File: src/rtl/tlp_send.sv
`default_nettype none
// ============================================================================
// Module   : tlp_send (with tlp_xcvr_pkg)
// Purpose  : Transmit half of tlp-xcvr. Turns action words into register
//            writes, or into register reads answered by a 3DW CplD TLP.
// Revision : 1.0  initial release
// ============================================================================

package tlp_xcvr_pkg;
    typedef logic [3:0] ExtChan;
    typedef enum logic {ACT_WRITE = 1'b0, ACT_READ = 1'b1} ActKind;

    // Action word layout: {kind, chan, reqID, tag, data}
    typedef logic [60:0] Action;

    function automatic ActKind actKind(input Action a);
        return ActKind'(a[60]);
    endfunction
    function automatic ExtChan actChan(input Action a);
        return a[59:56];
    endfunction
    function automatic logic [15:0] actReqID(input Action a);
        return a[55:40];
    endfunction
    function automatic logic [7:0] actTag(input Action a);
        return a[39:32];
    endfunction
    function automatic logic [31:0] actData(input Action a);
        return a[31:0];
    endfunction
    function automatic Action makeAction(input ActKind k, input ExtChan c,
                                         input logic [15:0] r, input logic [7:0] t,
                                         input logic [31:0] d);
        return {k, c, r, t, d};
    endfunction
endpackage

module tlp_send
    import tlp_xcvr_pkg::*;
#(
    parameter int unsigned RD_TIMEOUT = 255
) (
    input  logic          pcieClk_in,
    input  logic          pcieRst_in,
    input  logic [15:0]   cfgBusID_in,
    input  Action         actData_in,
    input  logic          actValid_in,
    output logic          actReady_out,
    output logic [63:0]   txData_out,
    output logic          txValid_out,
    input  logic          txReady_in,
    output logic          txSOP_out,
    output logic          txEOP_out,
    output ExtChan        regRdChan_out,
    output logic          regRdReq_out,
    input  logic [63:0]   regRdData_in,
    input  logic          regRdValid_in,
    output ExtChan        regWrChan_out,
    output logic [31:0]   regWrData_out,
    output logic          regWrValid_out,
    output logic          rdTimeout_out
);
    localparam logic [31:0] c_DW0     = 32'h4A00_0002;
    localparam logic [15:0] c_TIMEOUT = 16'(RD_TIMEOUT);

    typedef enum logic [2:0] {
        S_IDLE    = 3'd0,
        S_RD_WAIT = 3'd1,
        S_CPL0    = 3'd2,
        S_CPL1    = 3'd3,
        S_CPL2    = 3'd4
    } state_t;

    state_t        r_state;
    logic [15:0]   r_cnt;
    logic [15:0]   r_reqID;
    logic [7:0]    r_tag;
    logic [15:0]   r_busID;
    ExtChan        r_rdChan;
    logic [63:0]   r_rdData;
    logic [63:0]   r_txData;
    logic          r_txValid;
    logic          r_txSOP;
    logic          r_txEOP;
    logic          r_rdReq;
    logic          r_rdTimeout;
    ExtChan        r_wrChan;
    logic [31:0]   r_wrData;
    logic          r_wrValid;
    logic          w_accept;

    // Ready is forced low while reset is held, not just after the first edge.
    assign actReady_out = (r_state == S_IDLE) && !pcieRst_in;
    assign w_accept     = actValid_in && actReady_out;

    always_ff @(posedge pcieClk_in or posedge pcieRst_in) begin
        if (pcieRst_in) begin
            r_state     <= S_IDLE;
            r_cnt       <= '0;
            r_reqID     <= '0;
            r_tag       <= '0;
            r_busID     <= '0;
            r_rdChan    <= '0;
            r_rdData    <= '0;
            r_txData    <= '0;
            r_txValid   <= 1'b0;
            r_txSOP     <= 1'b0;
            r_txEOP     <= 1'b0;
            r_rdReq     <= 1'b0;
            r_rdTimeout <= 1'b0;
            r_wrChan    <= '0;
            r_wrData    <= '0;
            r_wrValid   <= 1'b0;
        end else begin
            r_wrValid   <= 1'b0;
            r_rdReq     <= 1'b0;
            r_rdTimeout <= 1'b0;
            case (r_state)
                S_IDLE: begin
                    if (w_accept) begin
                        if (actKind(actData_in) == ACT_WRITE) begin
                            r_wrValid <= 1'b1;
                            r_wrChan  <= actChan(actData_in);
                            r_wrData  <= actData(actData_in);
                        end else begin
                            r_reqID  <= actReqID(actData_in);
                            r_tag    <= actTag(actData_in);
                            r_rdChan <= actChan(actData_in);
                            r_busID  <= cfgBusID_in;
                            r_rdReq  <= 1'b1;
                            r_cnt    <= '0;
                            r_state  <= S_RD_WAIT;
                        end
                    end
                end
                S_RD_WAIT: begin
                    // Real data beats a timeout landing in the same cycle.
                    if (regRdValid_in || (r_cnt == c_TIMEOUT)) begin
                        r_rdData    <= regRdValid_in ? regRdData_in : '1;
                        r_rdTimeout <= !regRdValid_in;
                        r_txData    <= {r_busID, 3'b000, 1'b0, 12'd8, c_DW0};
                        r_txValid   <= 1'b1;
                        r_txSOP     <= 1'b1;
                        r_state     <= S_CPL0;
                    end else begin
                        r_cnt <= r_cnt + 16'd1;
                    end
                end
                S_CPL0: begin
                    if (txReady_in) begin
                        r_txData <= {32'h0, r_reqID, r_tag, 1'b0, r_rdChan[3:0], 3'b000};
                        r_txSOP  <= 1'b0;
                        r_state  <= S_CPL1;
                    end
                end
                S_CPL1: begin
                    if (txReady_in) begin
                        r_txData <= r_rdData;
                        r_txEOP  <= 1'b1;
                        r_state  <= S_CPL2;
                    end
                end
                S_CPL2: begin
                    if (txReady_in) begin
                        r_txValid <= 1'b0;
                        r_txEOP   <= 1'b0;
                        r_state   <= S_IDLE;
                    end
                end
                default: r_state <= S_IDLE;
            endcase
        end
    end

    assign txData_out     = r_txData;
    assign txValid_out    = r_txValid;
    assign txSOP_out      = r_txSOP;
    assign txEOP_out      = r_txEOP;
    assign regRdChan_out  = r_rdChan;
    assign regRdReq_out   = r_rdReq;
    assign regWrChan_out  = r_wrChan;
    assign regWrData_out  = r_wrData;
    assign regWrValid_out = r_wrValid;
    assign rdTimeout_out  = r_rdTimeout;
endmodule

`default_nettype wire

File: config.mk
export PLATFORM = asap7
export DESIGN_NAME = tlp_send
export DESIGN_NICKNAME = d
export VERILOG_FILES = /design/src/rtl/tlp_send.sv
export SDC_FILE = /design/constraint.sdc
export NUM_CORES = 1
export LEC_CHECK = 0
export BUFFER_PORTS_ARGS = -buffer_cell BUFx2_ASAP7_75t_R
export CORE_UTILIZATION = 51
export CORNER = WC
export CTS_CLUSTER_SIZE = 25
export DETAILED_ROUTE_END_ITERATION = 10
export GPL_TIMING_DRIVEN = 0
export PLACE_DENSITY = 0.79
export REMOVE_ABC_BUFFERS = 1
export SLEW_MARGIN = 25
export SYNTH_ARGS = -nofsm -noshare
export SYNTH_HDL_FRONTEND = slang
export SYNTH_SLANG_ARGS = --single-unit
File: constraint.sdc
# times in ps, capacitances in fF
create_clock -name pcieClk_in -period 1910 [get_ports pcieClk_in]
set_clock_uncertainty 20 [all_clocks]
set_input_delay 286.5 -clock pcieClk_in [delete_from_list [all_inputs] [get_ports pcieClk_in]]
set_output_delay 286.5 -clock pcieClk_in [all_outputs]
set_load 5 [all_outputs]
**After elaboration in Yosys (flattened, before gate mapping)**

Cells that the tools add are included.

- Input port bits: 146
- Output and inout bits: 111
- Logic and storage cells: 80
- Register bits after elaboration: 233

- Multiplexer cells: 30
- $add $sub $neg: 1
- Equality and inequality tests: 12
- Reductions and logical operators: 20
- Bitwise logic cells: 1

Operator list:

| kind | number |
|---|---|
| two-way mux 64 bit | 4 |
| case mux 64 bit (3 select lines) | 1 |
| two-way mux 16 bit | 3 |
| case mux 16 bit (2 select lines) | 1 |
| two-way mux 3 bit | 6 |
| adder 16 x 1 -> 16 bit (second input constant) | 1 |
| equality test 16 x 8 -> 1 bit (second input constant) | 1 |
| case mux 3 bit (5 select lines) | 1 |
| AND reduction 3 bit | 5 |
| inequality test 2 bit (second input constant) | 7 |
| two-way mux 1 bit | 11 |
| AND reduction 4 bit | 2 |
| nonzero test 2 bit | 4 |
| equality test 3 x 2 -> 1 bit (second input constant) | 2 |
| case mux 1 bit (2 select lines) | 3 |
| AND reduction 6 bit | 1 |
| equality test 3 x 1 -> 1 bit (second input constant) | 1 |
| equality test 3 bit (second input constant) | 1 |
| logical NOT 3 bit | 1 |
| nonzero test 3 bit | 1 |
| logical AND 1 bit | 2 |
| logical NOT 1 bit | 2 |
| AND reduction 2 bit | 1 |
| logical OR 1 bit | 1 |
| inverter 1 bit | 1 |

**Logic depth before layout (Yosys ltp)**

- Word-level depth: 5
- Mapped depth: 8
- Mapped depth without buffers: 5

**Worst setup path before layout**

No wires, ideal clock.

- Path kind: input port to output port
- Start: in pcieRst_in
- End: out actReady_out
- Arrival: 1627.7 ps
- Setup slack: -24.2 ps
- Stages on the path: 2
- Path buffers: 0
- Required time: 1603.5 ps
- Cell sequence: INVx1 > AND4x1

- Word-level cells in the longest chain between the ends: 2

RTL lines:

| item | line | RTL |
|---|---|---|
| start: declaration | 44 | `input logic pcieRst_in,` |
| logical NOT 1 bit (no source line) | - |  |
| logical AND 1 bit | 93 | `assign actReady_out = (r_state == S_IDLE) && !pcieRst_in;` |
| end: declaration | 48 | `output logic actReady_out,` |

No other way between the ends.

**Final worst setup path**

Ends and elaborated chain as after synthesis.

==> reports/qor.yml <==
worst_setup_path:
  cpMaxStageDelayCell: "AND4x1"
  worstSetupEndpointType: "output pin"
  worstPathBufferInverterCount: 4
  start_kind: "input pin"
  rr_startpoint: "r_state[0]$_DFFE_PP0P_"
  timing.rr.end: "r_reqID[13]$_DFFE_PP0P_"
  cpMostUsedCell: "BUFx2"
  cpPeakStageDelay_ps: 49
  endpoint: "actReady_out"
  r2r_setup_slack_ps: 1163
  crit_required_ps: 1604
  critPathKind: "in -> out"
  cp.depth: 5
  crit_chain: "BUFx2 > INVx4 > BUFx16f > AND4x1 > BUFx2"
  critical_path.max_fanout: 29
  path_delay_family: "buffers and inverters"
  arrival_ps: 496
  startpoint: "pcieRst_in"
  ff2ff_path_depth: 11
clock_network:
  cts-buffers-inserted: 29
  cts_tree: "built"
  insertion_delay_ps: 144
  hold_buffers: 0
  cts_setup_buffers: 0
  cts.repair.resized: 0
  root_buffer: "BUFx4"
  clock_path_buffers: 3
  clkTransAtPathRegs_ps: 22
  htreeDepth: 1
  clkSinkCount: 233
timing:
  hold_viol_final: 0
  drv_slew: 0
  max_slew_margin: 0.298
  worst_pin_slew_ps: 225
  setup_violations: 0
  max_freq_mhz: 1250
  tns_ps: 0
  post-route-period-util: 0.420
  fin_ws_ps: 1108
  rsz0062_at_grt: "false"
  period_needed_ps: 802
power:
  p_comb_frac: 0.467
  leakagePower_nw: 2020
  p_per_area_nw_per_um2: 2840
  ir_worst_vdd_v: 0.000834
  p_sw_frac: 0.375
  p_clk_frac: 0.150
  internal-power_uw: 362
  p_sw_uw: 218
  power_frac_seq: 0.382
final_layout:
  drive_gt1_frac: 0.391
  nets: 1700
  nFillCells: 1522
  antenna_cells: 0
  seq_area_um2: 88.3
  layout_common_cells: "BUFx2 (268), DFFASRHQNx1 (233), TIEHIx1 (233)"
  areaGrowthSynthToFinish_pct: 27.7
  multi_input_comb_area_um2: 55.4
  mostFrequentLayoutCell: "BUFx2"
floorplanning:
  dieHeight_um: 19.7
  initial_utilization: 0.516
  die_area_um2: 390
  die_w_um: 19.7
  rows: 65
  io_pins: 257
  core_area_um2: 311
yosys:
  syn_area_um2: 160
  syn_inst: 1039
  synthFlopType: "DFFASRHQNx1"
  synthDistinctLibCells: 35
  synth_seq_area_share: 0.550
  avgSynthCellArea_um2: 0.154
  ys_seq_elements: 233
  ys_warn_count: 1
  synthArstFlopShare: 1.00
grt:
  grt_use_total: 0.115
  grt_overflow: 0
  grt_pass1_vias: 11100
  grt_pass1_wl_um: 5770
  grt_max_degree: 38
routing:
  first_pass_iters: 4
  drt_iter0_markers: 285
  num_vias: 11800
  routed_wl_um: 3730
  drc_errors: 0
  ant_nets: 0
  via_per_inst: 6.92
  avgRoutedWirePerCell_um: 2.19
run:
  maxCapViolCount: 0
run_status:
  status: "finished clean"
placement:
  dp_slack_ps: 1086
  port_buffers: 256
  dp_hpwl_um: 2860
  place.gp.congestion: 0.572
min_path:
  min-delay-path-class: "reg -> reg"
## power by group through the flow
stage | Sequential (mW) | Combinational [mW] | Clock [mW]
floorplan | 0.222 | 0.203 | 0
global placement | 0.226 | 0.259 | 0
detailed placement | 0.225 | 0.271 | 0
CTS | 0.223 | 0.272 | 0.0884
global route | 0.225 | 0.283 | 0.0924
finish | 0.223 | 0.272 | 0.0876
## cell families after synthesis
kind of cell	share of synthesized area
buffers and inverters	0.104
flip-flops	0.550
AND/OR/NAND/NOR	0.0911
other	0.000273
AO/OA/AOI/OAI	0.254
## stage by stage
step | cell area [um2] | power, mW | hold slack (ps) | utilization | cells
after floorplan | 163 | 0.425 | 58.8 | - | 1178
after global placement | 186 | 0.486 | 61.9 | 0.598 | 1564
after detailed placement | 198 | 0.496 | 63.2 | 0.638 | 1653
after CTS | 205 | 0.583 | 63.1 | 0.659 | 1699
after global routing | 205 | 0.601 | 64.8 | 0.659 | 1699
final | 205 | 0.582 | 62.1 | 0.659 | 1699
## synth_stat cells (all sizes together), types with 10 or more instances
library cell / instances / area (um2)
DFFASRHQN: 233 / 88.3
AOI22: 69 / 10.1
AO21: 33 / 2.90
AOI21: 25 / 2.92
AND3: 10 / 0.875
INV: 214 / 9.40
OA211: 47 / 5.48
BUF: 93 / 7.28
OAI22: 25 / 3.65
OR3: 16 / 1.40
AO32: 18 / 2.10
NAND2: 43 / 3.76
OR2: 44 / 3.85
AND2: 22 / 1.92
OA22: 16 / 2.33
OA21: 85 / 8.68
## routing by layer
metal	GRT usage	routed length (um)
M5	0.0304	176
M7	0	0
M2	0.251	1200
M3	0.237	1830
M4	0.0485	524
M6	0	0
## layout make-up
type / instances / area share
Sequential cell: 233 / 0.431
Inverter: 214 / 0.0462
Timing Repair Buffer: 345 / 0.152
Tap cell: 130 / 0.0185
Clock inverter: 1 / 0.000427
Tie cell: 233 / 0.0497
Clock buffer: 45 / 0.0317
Multi-Input combinational cell: 498 / 0.271
## registers in the layout (all words and copies together) (netlist names)
register and count:
r_rdData 64, regRdReq_out 1, txData_out 64, r_state 3, rdTimeout_out 1, regWrChan_out 4
regWrData_out 32, regWrValid_out 1, txValid_out 1, r_cnt 16, r_busID 16, r_reqID 16
regRdChan_out 4, txSOP_out 1, txEOP_out 1, r_tag 8
## worst min-delay path by stage
| stage | cells after the start | start | to | slack, ps |
|---|---|---|---|---|
| after CTS | 1 | r_rdData[34]$_DFFE_PP0P_ | r_rdData[34]$_DFFE_PP0P_ | 63 |
| after global routing | 1 | r_rdData[25]$_DFFE_PP0P_ | r_rdData[25]$_DFFE_PP0P_ | 65 |
| after floorplan | 1 | r_rdData[25]$_DFFE_PP0P_ | r_rdData[25]$_DFFE_PP0P_ | 59 |
| after detailed placement | 1 | r_rdData[34]$_DFFE_PP0P_ | r_rdData[34]$_DFFE_PP0P_ | 63 |
| after global placement | 1 | r_rdData[27]$_DFFE_PP0P_ | r_rdData[27]$_DFFE_PP0P_ | 62 |
| final | 1 | r_rdData[34]$_DFFE_PP0P_ | r_rdData[34]$_DFFE_PP0P_ | 62 |
Note: power is estimated with default switching activity, not from simulation.
